### config.mk
export PLATFORM = asap7
export DESIGN_NAME = uart_frame_tx
export DESIGN_NICKNAME = d
export VERILOG_FILES = /design/src/rtl/uart_frame_pkg.sv /design/src/rtl/uart_baud_tick.sv /design/src/rtl/uart_frame_tx.sv
export SDC_FILE = /design/constraint.sdc
export NUM_CORES = 1
export LEC_CHECK = 0
export BUFFER_PORTS_ARGS = -buffer_cell BUFx3_ASAP7_75t_R
export CORE_ASPECT_RATIO = 0.8
export CORE_UTILIZATION = 50
export CORNER = BC
export CTS_BUF_LIST = BUFx8_ASAP7_75t_R
export CTS_CLUSTER_DIAMETER = 10
export DETAILED_ROUTE_END_ITERATION = 8
export PLACE_DENSITY = 0.72
export SLEW_MARGIN = 20
export SYNTH_ARGS = -nofsm -noshare
export SYNTH_HDL_FRONTEND = slang
export SYNTH_SLANG_ARGS = --single-unit
### constraint.sdc
# times in ps, capacitances in fF
create_clock -name sys_clk -period 410 [get_ports sys_clk]
set_clock_uncertainty 10 [all_clocks]
set_input_delay 41 -clock sys_clk [delete_from_list [all_inputs] [get_ports sys_clk]]
set_output_delay 41 -clock sys_clk [all_outputs]
set_load 5 [all_outputs]
### src/rtl/uart_frame_pkg.sv
// Shared types and elaboration helpers for the framed UART transmitter.
// The PARITY state exists only when UART_FRAME_TX_PARITY_EN is defined.
package uart_frame_pkg;

    typedef enum logic [2:0] {
        ST_IDLE,
        ST_START,
        ST_DATA,
`ifdef UART_FRAME_TX_PARITY_EN
        ST_PARITY,
`endif
        ST_STOP
    } state_e;

    function automatic int clk_div_calc(input int clk_fre, input int bps);
        return clk_fre / bps;
    endfunction

    function automatic int lw_calc(input int max_bytes);
        return $clog2(max_bytes + 1);
    endfunction

endpackage

### src/rtl/uart_baud_tick.sv
// Bit-period timer: counts 0..CLK_DIV-1 while enabled and flags the last cycle of each bit.
module uart_baud_tick #(
    parameter int CLK_DIV = 434
) (
    input  logic sys_clk,
    input  logic sys_rst,
    input  logic restart_i,
    input  logic en_i,
    output logic tick_o
);

    localparam int CW = $clog2(CLK_DIV);

    logic [CW-1:0] cnt_q, cnt_d;
    logic          at_end;

    assign at_end = (cnt_q == CW'(CLK_DIV - 1));
    assign tick_o = en_i && at_end;

    always_comb begin
        cnt_d = cnt_q;
        if (restart_i) begin
            cnt_d = '0;
        end else if (en_i) begin
            cnt_d = at_end ? '0 : cnt_q + CW'(1);
        end
    end

    always_ff @(posedge sys_clk) begin
        if (sys_rst) begin
            cnt_q <= '0;
        end else begin
            cnt_q <= cnt_d;
        end
    end

endmodule

### src/rtl/uart_frame_tx.sv
// Multi-byte UART frame transmitter: start, 8 data bits LSB first, optional parity, stop bits.
// Define UART_FRAME_TX_PARITY_EN to insert a parity bit after the data bits.
module uart_frame_tx
    import uart_frame_pkg::*;
#(
    parameter int MAX_BYTES  = 8,
    parameter int BPS        = 115200,
    parameter int CLK_FRE    = 50_000_000,
    parameter int STOP_BITS  = 1,
    parameter int PARITY_ODD = 0
) (
    input  logic                                   sys_clk,
    input  logic                                   sys_rst,
    input  logic [MAX_BYTES*8-1:0]                 tx_data,
    input  logic [lw_calc(MAX_BYTES)-1:0]          tx_len,
    input  logic                                   tx_msb_first,
    input  logic                                   tx_valid,
    output logic                                   tx_ready,
    output logic                                   tx_busy,
    output logic                                   tx_done,
    output logic                                   uart_txd
);

    localparam int CLK_DIV = clk_div_calc(CLK_FRE, BPS);
    localparam int LW      = lw_calc(MAX_BYTES);

    if (CLK_DIV < 2) begin : g_bad_clk_div
        $error("uart_frame_tx: CLK_FRE/BPS must be at least 2");
    end
    if (STOP_BITS < 1 || STOP_BITS > 2) begin : g_bad_stop_bits
        $error("uart_frame_tx: STOP_BITS must be 1 or 2");
    end
    if (MAX_BYTES < 1 || MAX_BYTES > 256) begin : g_bad_max_bytes
        $error("uart_frame_tx: MAX_BYTES must be in 1..256");
    end
    if (PARITY_ODD != 0 && PARITY_ODD != 1) begin : g_bad_parity_odd
        $error("uart_frame_tx: PARITY_ODD must be 0 or 1");
    end

    state_e                 state_q, state_d;
    logic [MAX_BYTES*8-1:0] data_q;
    logic [LW-1:0]          len_q;
    logic                   msb_q;
    logic [LW-1:0]          byte_cnt_q, byte_cnt_d;
    logic [2:0]             bit_cnt_q, bit_cnt_d;
    logic                   stop_cnt_q, stop_cnt_d;
    logic                   done_q, done_d;
    logic                   accept;
    logic                   tick;
    logic [LW-1:0]          len_clamped;
    logic [LW-1:0]          byte_idx;
    logic [7:0]             cur_byte;
    logic                   last_byte;

    uart_baud_tick #(.CLK_DIV(CLK_DIV)) u_baud (
        .sys_clk   (sys_clk),
        .sys_rst   (sys_rst),
        .restart_i (accept),
        .en_i      (state_q != ST_IDLE),
        .tick_o    (tick)
    );

    assign len_clamped = (tx_len > LW'(MAX_BYTES)) ? LW'(MAX_BYTES) : tx_len;
    assign byte_idx    = msb_q ? (len_q - LW'(1) - byte_cnt_q) : byte_cnt_q;
    assign last_byte   = (byte_cnt_q == len_q - LW'(1));

    always_comb begin
        cur_byte = 8'h00;
        for (int i = 0; i < MAX_BYTES; i++) begin
            if (byte_idx == LW'(i)) cur_byte = data_q[8*i +: 8];
        end
    end

    always_comb begin
        uart_txd = 1'b1;
        case (state_q)
            ST_START:  uart_txd = 1'b0;
            ST_DATA:   uart_txd = cur_byte[bit_cnt_q];
`ifdef UART_FRAME_TX_PARITY_EN
            ST_PARITY: uart_txd = (^cur_byte) ^ (PARITY_ODD != 0);
`endif
            default:   uart_txd = 1'b1;
        endcase
    end

    always_comb begin
        state_d    = state_q;
        byte_cnt_d = byte_cnt_q;
        bit_cnt_d  = bit_cnt_q;
        stop_cnt_d = stop_cnt_q;
        done_d     = 1'b0;
        accept     = 1'b0;
        case (state_q)
            ST_IDLE: begin
                if (tx_valid) begin
                    accept     = 1'b1;
                    byte_cnt_d = '0;
                    bit_cnt_d  = '0;
                    stop_cnt_d = 1'b0;
                    // An empty frame completes immediately without touching the line.
                    if (len_clamped == '0) done_d = 1'b1;
                    else                   state_d = ST_START;
                end
            end
            ST_START: begin
                if (tick) state_d = ST_DATA;
            end
            ST_DATA: begin
                if (tick) begin
                    if (bit_cnt_q == 3'd7) begin
                        bit_cnt_d = '0;
`ifdef UART_FRAME_TX_PARITY_EN
                        state_d   = ST_PARITY;
`else
                        state_d   = ST_STOP;
`endif
                    end else begin
                        bit_cnt_d = bit_cnt_q + 3'd1;
                    end
                end
            end
`ifdef UART_FRAME_TX_PARITY_EN
            ST_PARITY: begin
                if (tick) state_d = ST_STOP;
            end
`endif
            ST_STOP: begin
                if (tick) begin
                    if (stop_cnt_q == 1'(STOP_BITS - 1)) begin
                        stop_cnt_d = 1'b0;
                        if (last_byte) begin
                            state_d = ST_IDLE;
                            done_d  = 1'b1;
                        end else begin
                            byte_cnt_d = byte_cnt_q + LW'(1);
                            state_d    = ST_START;
                        end
                    end else begin
                        stop_cnt_d = 1'b1;
                    end
                end
            end
            default: state_d = ST_IDLE;
        endcase
    end

    always_ff @(posedge sys_clk) begin
        if (sys_rst) begin
            state_q    <= ST_IDLE;
            data_q     <= '0;
            len_q      <= '0;
            msb_q      <= 1'b0;
            byte_cnt_q <= '0;
            bit_cnt_q  <= '0;
            stop_cnt_q <= 1'b0;
            done_q     <= 1'b0;
        end else begin
            state_q    <= state_d;
            byte_cnt_q <= byte_cnt_d;
            bit_cnt_q  <= bit_cnt_d;
            stop_cnt_q <= stop_cnt_d;
            done_q     <= done_d;
            if (accept) begin
                data_q <= tx_data;
                len_q  <= len_clamped;
                msb_q  <= tx_msb_first;
            end
        end
    end

    assign tx_ready = (state_q == ST_IDLE);
    assign tx_busy  = ~tx_ready;
    assign tx_done  = done_q;

endmodule

### After elaboration in Yosys (flattened, before gate mapping)

Index checks and enable logic that the tools add are counted.
W data, S select, Z words.

* output and inout bits: 4
* register bits: 90
* bits of input ports: 72
* logic and storage cells: 94

* mux-type cells: 44
* add/subtract/negate cells: 5
* bitwise logic cells: 1
* reduce and logical (&&, ||, !) cells: 12
* eq/ne operators: 21
* $lt $le $gt $ge: 2

Operators by type and width (number)
* $mux W8: 8
* $mux W3: 10
* $mux W4: 6
* $eq A4 B3 Y1 const B: 4
* $ne A2 B2 Y1 const B: 8
* $mux W1: 12
* $pmux W3 S4: 1
* $add A9 B1 Y9 const B: 1
* $eq A9 B9 Y1 const B: 1
* $mux W9: 1
* $eq A4 B2 Y1 const B: 2
* $logic_not A4 Y1: 2
* $pmux W4 S2: 1
* $reduce_and A7 Y1: 1
* $eq A3 B2 Y1 const B: 2
* $pmux W1 S2: 3
* $pmux W3 S2: 1
* $reduce_and A3 Y1: 2
* $reduce_and A5 Y1: 1
* $add A4 B1 Y4 const B: 1
* $eq A4 B1 Y1 const B: 1
* $eq A4 B4 Y1: 1
* $gt A4 B4 Y1 const B: 1
* $lt A3 B4 Y1 const B: 1
* other kinds (12): 13

### Logic depth before layout (Yosys ltp)

Gate-level depths: netlist of run 1.

* depth after elaboration: 15
* depth in mapped cells: 13
* gate-level depth less buffers: 11

### Hierarchy

A second synthesis of run 1 with hierarchy kept.

* cell total of the unflattened synthesis: 515
* area, all modules: 66.324 µm²

By module, submodules not included
* uart_frame_tx: seq. area each 23.036 µm², area an instance 59.836 µm², times used 1, cells an instance 469
* uart_baud_tick: seq. area each 2.624 µm², area an instance 6.488 µm², times used 1, cells an instance 46

### Worst setup path before layout of run 1

Ideal clock, no wire load.

* path kind: register to output
* start: reg len_q[0]
* end: out uart_txd
* path buffers: 2
* data required time: 359.0 ps
* arrival: 351.3 ps
* stages on the path, launching flop included: 13
* setup slack: 7.7 ps
* cells stage by stage: DFFHQNx1 > BUFx3 > XOR2x2 > FAx1 > FAx1 > INVx1 > AND4x2 > OR3x2 > BUFx6f > AO32x1 > OR5x1 > AO32x1 > AO22x2

* longest elaborated chain between the ends: 15
* elaborated cells between the ends (all ways): 22
* those cells by class: add/sub (2); eq/ne (7); mux (12); reduce/logical (1)

Ends and longest elaborated chain
* start, declared: line uart_frame_tx.sv:42 `logic [LW-1:0] len_q;`
* start signal, assigned: line uart_frame_tx.sv:165 `len_q <= len_clamped;`
* $sub A4 B1 Y4 *: line uart_frame_tx.sv:64 `assign byte_idx = msb_q ? (len_q - LW'(1) - byte_cnt_q) : byte_cnt_q;`
* $sub A4 B4 Y4 *: line uart_frame_tx.sv:64
* $mux W4 *: line uart_frame_tx.sv:64
* $logic_not A4 Y1: line uart_frame_tx.sv:70 `if (byte_idx == LW'(i)) cur_byte = data_q[8*i +: 8];`
* $mux W8 (7 in series): line uart_frame_tx.sv:70
* $mux W8 *: line uart_frame_tx.sv:70
* $bmux W1 S3 *: line uart_frame_tx.sv:78 `ST_DATA: uart_txd = cur_byte[bit_cnt_q];`
* $mux W1 (implied by the code) *: line uart_frame_tx.sv:78
* $pmux W1 S2 *: line uart_frame_tx.sv:76 `case (state_q)`
* end, declared: line uart_frame_tx.sv:21 `output logic uart_txd`

Mark *: on every way between the ends. The rest lies on a longest branch, timed or not. The select of a mux whose other input is x is not followed.

### Worst setup path after layout of run 1

Same ends and word-level chain as after synthesis.

==> flow_metrics.py, run 1 <==
metrics = {
    "outcome": {
        "status": "complete, but fails checks",
        "violations": "negative setup slack",
    },
    "critical_path": {
        "arrival_ps": 376,
        "start_kind": "flop",
        "reg2reg_depth": 5,
        "crit_start": "len_q[0]$_SDFFE_PP0P_",
        "cp-end-kind": "output pin",
        "reg2reg_from": "state_q[0]$_SDFFE_PP0P_",
        "crit_end": "uart_txd",
        "r2r-end": "data_q[47]$_SDFFE_PP0P_",
        "crit_required_ps": 359,
        "r2r_setup_slack_ps": 134,
        "cp_max_fo": 9,
        "critPathKind": "reg2out",
    },
    "cells_and_area": {
        "stdcell_area_sq_um": 79.9,
        "multi_input_area_sq_um": 38.2,
        "finalNonFillerCells": 698,
        "area_delta_synth_final_pct": 14.8,
        "final_nets": 691,
        "utilization_pct": 59.3,
        "fillers": 721,
        "antenna_cells": 0,
        "drive_gt1_share_pct": 47.6,
        "layout.area.seq_sq_um": 25.7,
    },
    "timing": {
        "finalSetupTns_ps": -17.3,
        "fmax_ghz": 2.34,
        "period_minus_slack_ps": 427,
        "rsz0062_at_grt": "yes",
        "setup_violations": 1,
        "slew_headroom_pct": 52.6,
        "drv_slew": 0,
        "final.setup.worst_slack_ps": -17.3,
        "tightest_slew_ps": 152,
        "post-route-period-util_pct": 104,
        "finalHoldViolCount": 0,
    },
    "clock_network": {
        "clk_latency_ps": 43,
        "tritoncts": "done",
        "cts_sinks": 88,
        "htreeDepth": 3,
        "clock_path_buffers": 2,
        "cts_made_buffers": 9,
        "cts.clk_slew.worst_paths_ps": 14,
        "cts-root-buf": "BUFx8",
    },
    "yosys": {
        "synth_nets": 616,
        "ys_ff_latch": 88,
        "yosysMostFrequentCell": "DFFHQNx1",
        "yosys_warnings": 1,
        "yosysTopAreaCell": "DFFHQNx1",
        "post_synth_most_frequent_cells": "88 x DFFHQNx1, 70 x OA211x2, 68 x INVx1",
        "synth.distinct_cells": 44,
        "syn_inst": 542,
        "synth-async-reset-ratio_pct": 0,
        "synth_area_per_cell_sq_um": 0.128,
        "synth.area.top_cells": "DFFHQNx1 37%, OA211x2 12%, OR2x2 6.4%",
        "synth_top_area_share_pct": 36.9,
        "synth_top_flop_cell": "DFFHQNx1",
        "synth_area_sq_um": 69.6,
        "yosysSeqAreaShare_pct": 36.9,
    },
    "power_and_ir_drop": {
        "peakVddDrop_v": 0.00336,
        "p_leak_nw": 53.6,
        "p_total_mw": 0.769,
        "p_per_area_nw_per_um2": 9620,
    },
    "route": {
        "ant_nets": 0,
        "routed_wl_mm": 1.50,
        "viasPerCell": 7.54,
        "wl_per_cell_microns": 2.15,
        "route.m3.wl_microns": 709,
        "drt_iter0_markers": 138,
        "drc": 0,
        "num_vias": 5266,
        "firstDrtPassIters": 4,
        "wl_m2_microns": 574,
        "wl_m4_microns": 154,
    },
    "global_routing": {
        "grt_pass1_wl_mm": 2.38,
        "overflow": 0,
        "use_m3_pct": 18.3,
        "grt_max_degree": 73,
        "grtUsagem2_pct": 22.5,
        "grt_most_used_layer": "M2",
        "grt_pass1_vias": 4902,
        "grt_usage_pct": 9.69,
        "gr-usage-m4_pct": 3.13,
    },
    "run": {
        "max_cap_viol_count": 0,
    },
    "placement": {
        "post-dp-hpwl_mm": 1.11,
        "gp_congestion": 0.602,
        "io_buffer_count": 75,
        "post_dp_cell_area_sq_um": 76.5,
        "dp_cells": 669,
    },
    "die": {
        "ios": 76,
        "die_w_microns": 15.2,
        "die_y_microns": 12.6,
        "initial_utilization_pct": 51.7,
        "die-area_sq_um": 191,
        "core_area_sq_um": 135,
        "row_count": 38,
    },
    "hold_path": {
        "hp-class": "in2reg",
    },
}
worst max-delay path: stages (launching register included):
cell	delay, ps
DFFHQNx1	46
BUFx3	17
AND2x2	16
XNOR2x1	20
FAx1	43
INVx1	19
AND4x2	21
OR3x2	33
AO32x1	27
OR5x1	32
AO32x1	24
AO22x2	20
BUFx6f	14
metal layers:
layer	share of wire (%)	up-vias
M1	-	2055
M2	38	2792
M3	47	343
M4	10	76
M5	4.3	0
M6	0	0
M7	0	-
area by class of cell:
class                           count  area share, %
Timing Repair Buffer               97           10.9
Clock buffer                       10           2.19
Inverter                           69           3.81
Sequential cell                    88           32.1
Tap cell                           76           2.77
Multi-Input combinational cell    352           47.8
Clock inverter                      6          0.401
cell families (layout without fill, tap and decap cells):
group / after synthesis / after routing / synth area share (%)
buf+inv: 103 / 182 / 8.46
xor+xnor: 10 / 10 / 2.39
compound gates: 147 / 147 / 26.2
fa+ha+maj: 2 / 2 / 0.587
simple gates: 192 / 193 / 25.5
flops: 88 / 88 / 36.9
worst min path at each step:
stage	slack, ps	start	cells after the start	end
floorplan	36	u_baud.cnt_q[7]$_SDFFE_PP0P_	2	u_baud.cnt_q[7]$_SDFFE_PP0P_
global placement	37	u_baud.cnt_q[7]$_SDFFE_PP0P_	2	u_baud.cnt_q[7]$_SDFFE_PP0P_
detailed placement	38	u_baud.cnt_q[2]$_SDFFE_PP0P_	2	u_baud.cnt_q[2]$_SDFFE_PP0P_
CTS	6	tx_data[17]	2	data_q[17]$_SDFFE_PP0P_
global route	5	tx_data[17]	2	data_q[17]$_SDFFE_PP0P_
finish	6	tx_data[17]	2	data_q[17]$_SDFFE_PP0P_
metrics by stage:
stage,setup slack [ps],hold WS [ps]
final,-17.3,6.18
after global routing,-26.6,4.61
after CTS,-16.2,6.12
after global placement,-4.61,37.1
after floorplan,7.67,35.7
after detailed placement,-10.5,37.5
what timing repair did:
action | 4_1_cts | 5_1_grt
cloned | 1 | 0
setup buffers | 11 | 0
gates resized for setup | 3 | 0
hold endpoints to repair | 1 | 0
hold buffers | 1 | 0
pin swaps | 11 | 0
endpoints found under the setup margin | 1 | 1
layout by cell type, fill, tap and decap left out, types with 2 or more instances in the layout:
master	count
NOR2x1	11
BUFx8	10
AND4x1	2
OA221x2	2
AO221x1	2
OR4x2	4
OA31x2	7
DFFHQNx1	88
AND4x2	4
AO32x1	24
OR5x1	2
AOI21x1	2
NAND3x1	3
AND2x2	16
AO31x2	3
BUFx6f	4
OAI22x1	3
OR3x4	2
INVx2	6
FAx1	2
OR3x1	21
XNOR2x1	4
NAND2x1	45
INVx1	69
OA211x2	70
OA21x2	8
XOR2x2	5
OR2x2	51
AND3x1	18
BUFx3	92
AO221x2	3
OR4x1	9
AO21x1	18
report_power, final:
| part | total (mW) | internal, mW | switching (mW) |
|---|---|---|---|
| combinational | 0.174 | 0.0968 | 0.0776 |
| sequential | 0.369 | 0.355 | 0.0142 |
| clock | 0.226 | 0.114 | 0.111 |
| total | 0.769 | 0.566 | 0.203 |
sequential cells by signal, indices dropped and copies added (netlist names):
signal	count
len_q	4
tx_done	1
bit_cnt_q	3
data_q	64
u_baud.cnt_q	9
byte_cnt_q	4
state_q	2
msb_q	1
No activity file was read; power rests on OpenSTA's default activity.
==> run 2: changes to the inputs <==
--- a/config.mk
+++ b/config.mk
@@ -12,7 +12,7 @@
 export CTS_BUF_LIST = BUFx8_ASAP7_75t_R
 export CTS_CLUSTER_DIAMETER = 10
 export DETAILED_ROUTE_END_ITERATION = 8
-export PLACE_DENSITY = 0.72
+export PLACE_DENSITY = 0.75
 export SLEW_MARGIN = 20
 export SYNTH_ARGS = -nofsm -noshare
 export SYNTH_HDL_FRONTEND = slang
==> constraint.sdc (replaced) <==
# times in ps, capacitances in fF
create_clock -name sys_clk -period 360 [get_ports sys_clk]
set_clock_uncertainty 10 [all_clocks]
set_input_delay 36 -clock sys_clk [delete_from_list [all_inputs] [get_ports sys_clk]]
set_output_delay 36 -clock sys_clk [all_outputs]
set_load 5 [all_outputs]
==> run 2 against run 1 <==
The flow still finishes with violations (negative setup slack). Die area is the same. First-iteration DRC count grew 54%. Largest cell class unchanged. Critical path depth shrank 1. Core utilization grew 1.2 points. Largest power group unchanged. Global-route usage is 0.19 points higher. Final area grew 2.0%. Combinational power up 17%.
==> flow_metrics.py, run 2 (synthesized netlist as in run 1, its figures left out) <==
metrics = {
    "critical_path": {
        "r2r_setup_slack_ps": 89,
        "critPathKind": "reg2out",
        "cp-end-kind": "output pin",
        "crit_start": "len_q[0]$_SDFFE_PP0P_",
        "crit_required_ps": 314,
        "r2r-end": "u_baud.cnt_q[8]$_SDFFE_PP0P_",
        "cp_max_fo": 6,
        "start_kind": "flop",
        "reg2reg_from": "state_q[0]$_SDFFE_PP0P_",
        "reg2reg_depth": 8,
        "arrival_ps": 367,
        "crit_end": "uart_txd",
    },
    "die": {
        "core_area_sq_um": 135,
        "ios": 76,
        "die_w_microns": 15.2,
        "die-area_sq_um": 191,
        "row_count": 38,
        "die_y_microns": 12.6,
        "initial_utilization_pct": 51.7,
    },
    "cells_and_area": {
        "final_common_cell": "BUFx3",
        "drive_gt1_share_pct": 49.3,
        "reg.largest.list": "data_q x64, u_baud.cnt_q x9",
        "largest_reg_flops": 64,
        "antenna_cells": 0,
        "final_nets": 706,
        "area_delta_synth_final_pct": 17.1,
        "final_cell_mix": "105 x BUFx3, 88 x DFFHQNx1, 70 x OA211x2",
        "stdcell_area_sq_um": 81.5,
        "regMostFlops": "data_q",
    },
    "timing": {
        "drv_slew": 0,
        "tightest_slew_ps": 140,
        "fmax_ghz": 2.42,
        "finalSetupTns_ps": -53.3,
        "post-route-period-util_pct": 115,
        "final.setup.worst_slack_ps": -53.3,
        "period_minus_slack_ps": 413,
        "slew_headroom_pct": 56.4,
        "rsz0062_at_grt": "yes",
        "finalHoldViolCount": 0,
        "setup_violations": 1,
    },
    "clock_network": {
        "clock_path_buffers": 2,
        "cts_sinks": 88,
        "clk_latency_ps": 42,
        "cts-root-buf": "BUFx8",
        "cts.clk_slew.worst_paths_ps": 16,
        "cts_made_buffers": 9,
        "htreeDepth": 3,
        "tritoncts": "done",
    },
    "power_and_ir_drop": {
        "sw_frac_of_total_pct": 26.6,
        "p_total_mw": 0.902,
        "p_per_area_nw_per_um2": 11100,
        "pwr-share-comb_pct": 22.6,
        "p_int_mw": 0.662,
        "peakVddDrop_v": 0.00378,
        "p_clk_share_pct": 30.9,
        "power.switching_mw": 0.240,
        "seq_power_share_pct": 46.5,
        "p_leak_nw": 55.6,
    },
    "route": {
        "viasPerCell": 7.49,
        "drc": 0,
        "wl_per_cell_microns": 2.14,
        "routed_wl_mm": 1.53,
        "firstDrtPassIters": 4,
        "num_vias": 5338,
        "ant_nets": 0,
        "drt_iter0_markers": 213,
    },
    "hold_path": {
        "hp-class": "in2reg",
    },
    "placement": {
        "post_dp_cell_area_sq_um": 78.5,
        "dp_slack_ps": -29.1,
        "post-dp-hpwl_mm": 1.15,
        "io_buffer_count": 75,
        "gp_congestion": 0.609,
    },
    "run": {
        "max_cap_viol_count": 0,
    },
    "global_routing": {
        "grt_usage_pct": 9.88,
        "grt_max_degree": 68,
        "grt_pass1_vias": 4991,
        "grt_pass1_wl_mm": 2.43,
        "overflow": 0,
    },
    "outcome": {
        "status": "complete, but fails checks",
        "violations": "negative setup slack",
    },
}
## run 2: worst max-delay path, stage by stage, from the launching register on
cell and delay, ps:
DFFHQNx1 46, XOR2x2 31, FAx1 20, FAx1 38, BUFx3 21, AND4x2 16
OR3x4 36, AO32x1 23, OR5x1 32, AO32x1 24, AO22x2 21, BUFx6f 14
## run 2: power by group through the flow
stage          clock [mW]  sequential (mW)  combinational [mW]
6_report            0.279            0.420               0.204
4_1_cts             0.280            0.420               0.203
2_1_floorplan           0            0.427               0.158
5_1_grt             0.291            0.421               0.213
3_5_place_dp            0            0.431               0.199
3_3_place_gp            0            0.431               0.197
## run 2: cell type report
class	count	area (sq um)
fillers	681	53.1
clock buffers	11	1.92
repair buffers	111	9.99
multi-input cells	353	38.3
well taps	76	2.22
inverters	69	3.06
flip-flops and latches	88	25.7
clock inverters	5	0.365
## run 2: repair_timing
item,4_1_cts,5_1_grt
cloned,2,0
setup buffers,4,0
setup endpoints to repair,1,1
hold buffers,1,0
pin swaps,12,3
resized for setup,4,0
hold endpoints to repair,4,0
## run 2: worst min-delay path by stage
stage	from	endpoint	cells past startpoint	slack [ps]
3_5_place_dp	u_baud.cnt_q[2]$_SDFFE_PP0P_	u_baud.cnt_q[2]$_SDFFE_PP0P_	2	38
4_1_cts	tx_msb_first	msb_q$_SDFFE_PP0P_	2	2
3_3_place_gp	u_baud.cnt_q[7]$_SDFFE_PP0P_	u_baud.cnt_q[7]$_SDFFE_PP0P_	2	37
6_report	tx_data[51]	data_q[51]$_SDFFE_PP0P_	2	2
2_1_floorplan	u_baud.cnt_q[7]$_SDFFE_PP0P_	u_baud.cnt_q[7]$_SDFFE_PP0P_	2	36
5_1_grt	tx_data[56]	data_q[56]$_SDFFE_PP0P_	2	0.6
## run 2: routing by layer
metal	vias up	wire (microns)	track usage (%)
M1	2086	-	-
M2	2828	585	23.7
M3	358	698	18.1
M4	64	180	3.53
M5	2	61	3.28
M6	0	0	0
M7	-	0	0
## run 2: per-stage QoR
step | hold slack (ps) | instances | util (%)
floorplan | 35.7 | 542 | -
global placement | 37.2 | 690 | 58.3
detailed placement | 37.6 | 690 | 58.3
CTS | 1.89 | 713 | 60.5
global route | 0.632 | 713 | 60.5
finish | 1.65 | 713 | 60.5
==> run 3: changes to the inputs <==
==> constraint.sdc (replaced) <==
# times in ps, capacitances in fF
create_clock -name sys_clk -period 360 [get_ports sys_clk]
set_clock_uncertainty 10 [all_clocks]
set_input_delay 54 -clock sys_clk [delete_from_list [all_inputs] [get_ports sys_clk]]
set_output_delay 54 -clock sys_clk [all_outputs]
set_load 5 [all_outputs]
==> run 3 against run 2 <==
Worst setup slack worse by 19 ps. The flow still finishes with violations (negative setup slack). Worst hold slack better by 8.9 ps. Non-clock buffer count rose by 2. Combinational power hardly changed. Clock power shrank 10%. Via count is 0.47% higher. Sequential cell count unchanged.
==> flow_metrics.py, run 3 (synthesized netlist as in run 1, its figures left out) <==
metrics = {
    "placement": {
        "gp_congestion": 0.610,
        "post-dp-hpwl_mm": 1.15,
        "dp_slack_ps": -57.5,
        "dp_cells": 694,
        "post_dp_cell_area_sq_um": 78.8,
        "io_buffer_count": 75,
    },
    "cells_and_area": {
        "regMostFlops": "data_q",
        "final_common_cell": "BUFx3",
        "largest_reg_flops": 64,
        "final_cell_mix": "109 x BUFx3, 88 x DFFHQNx1, 70 x OA211x2",
        "utilization_pct": 60.4,
        "finalNonFillerCells": 714,
        "fillers": 692,
        "drive_gt1_share_pct": 48.7,
        "stdcell_area_sq_um": 81.3,
        "area_delta_synth_final_pct": 16.8,
        "reg.largest.list": "data_q x64, u_baud.cnt_q x9",
        "final_nets": 708,
        "antenna_cells": 0,
    },
    "critical_path": {
        "reg2reg_from": "len_q[0]$_SDFFE_PP0P_",
        "cp_slowest_cell": "DFFHQNx1",
        "arrival_ps": 368,
        "r2r_setup_slack_ps": 77,
        "cp-end-kind": "output pin",
        "crit_start": "len_q[0]$_SDFFE_PP0P_",
        "critPathKind": "reg2out",
        "worstPathCellList": "OR2x2 -> INVx2 -> FAx1 -> FAx1 -> BUFx3 -> INVx2 -> AND4x2 -> OR3x2 -> BUFx3 -> AO221x2 -> OA31x2 -> AO32x1 -> AO22x2 -> BUFx6f",
        "critPathMaxStageDelay_ps": 46,
        "crit_required_ps": 296,
        "cp_max_fo": 5,
        "start_kind": "flop",
    },
    "clock_network": {
        "cts_made_buffers": 9,
        "cts_sinks": 88,
        "tritoncts": "done",
        "clock_path_buffers": 2,
        "htreeDepth": 3,
        "cts_hold_buf": 0,
        "cts.clk_slew.worst_paths_ps": 14,
        "clk_latency_ps": 42,
        "cts-root-buf": "BUFx8",
    },
    "outcome": {
        "violations": "negative setup slack",
        "status": "complete, but fails checks",
    },
    "route": {
        "drt_iter0_markers": 156,
        "routed_wl_mm": 1.53,
        "drc": 0,
        "viasPerCell": 7.51,
        "ant_nets": 0,
        "num_vias": 5363,
        "firstDrtPassIters": 4,
        "wl_per_cell_microns": 2.14,
    },
    "power_and_ir_drop": {
        "p_leak_nw": 55.6,
        "peakVddDrop_v": 0.00417,
        "p_per_area_nw_per_um2": 10700,
        "p_total_mw": 0.874,
    },
    "timing": {
        "hold_ws_ps": 10.6,
        "slew_headroom_pct": 45.6,
        "drv_slew": 0,
        "finalHoldViolCount": 0,
        "tightest_slew_ps": 174,
        "final.setup.worst_slack_ps": -72.0,
        "setup_violations": 1,
        "post-route-period-util_pct": 120,
        "rsz0062_at_grt": "yes",
        "period_minus_slack_ps": 432,
        "fmax_ghz": 2.32,
        "finalSetupTns_ps": -72.0,
    },
    "die": {
        "ios": 76,
        "core_area_sq_um": 135,
        "die_w_microns": 15.2,
        "initial_utilization_pct": 51.7,
        "row_count": 38,
        "die_y_microns": 12.6,
        "die-area_sq_um": 191,
    },
    "global_routing": {
        "grt_max_degree": 68,
        "grt_usage_pct": 9.91,
        "grt_pass1_wl_mm": 2.44,
        "grt_pass1_vias": 4972,
        "overflow": 0,
    },
    "hold_path": {
        "min_from": "sys_rst",
        "hp-class": "in2reg",
    },
    "run": {
        "max_cap_viol_count": 0,
    },
}
-- run 3: final timing paths --
path / endpoint / depth (start not counted)
max: uart_txd / 14
min: bit_cnt_q[1]$_SDFFE_PP0P_ / 2
max reg2reg: byte_cnt_q[3]$_SDFFE_PP0P_ / 11
min reg2reg: u_baud.cnt_q[2]$_SDFFE_PP0P_ / 2
-- run 3: per-layer routing --
metal / vias to the layer above / routed length (microns) / global-route usage (%)
M7: - / 0 / 0
M6: 0 / 2 / 0
M5: 2 / 49 / 2.96
M4: 48 / 165 / 3.01
M3: 368 / 700 / 18.2
M2: 2855 / 607 / 24.5
M1: 2090 / - / -
-- run 3: final cells by class --
cell class | count | area [sq um] | share of cell area [%]
multi-input cells | 353 | 38.3 | 47.1
flip-flops and latches | 88 | 25.7 | 31.6
inverters | 69 | 3.06 | 3.77
repair buffers | 113 | 10.1 | 12.4
well taps | 76 | 2.22 | 2.73
clock inverters | 6 | 0.365 | 0.448
clock buffers | 9 | 1.57 | 1.94
-- run 3: timing repair --
action | CTS | global route
setup endpoints to repair | 1 | 1
setup buffers | 2 | 1
resized for setup | 3 | 0
gates cloned | 2 | 0
pin swaps | 6 | 2
-- run 3: report_power, final --
part	internal [mW]	leakage (nW)	total [mW]	switching [mW]
clock	0.119	1.58	0.250	0.130
combinational	0.114	39.8	0.204	0.0898
sequential	0.404	14.2	0.420	0.0163
-- run 3: critical path: cells and delay by family, from the launching register on --
kind | cells | cell delay (ps)
compound gates | 4 | 83
fa+ha+maj | 2 | 60
buf+inv | 5 | 65
flops | 1 | 46
simple gates | 3 | 68
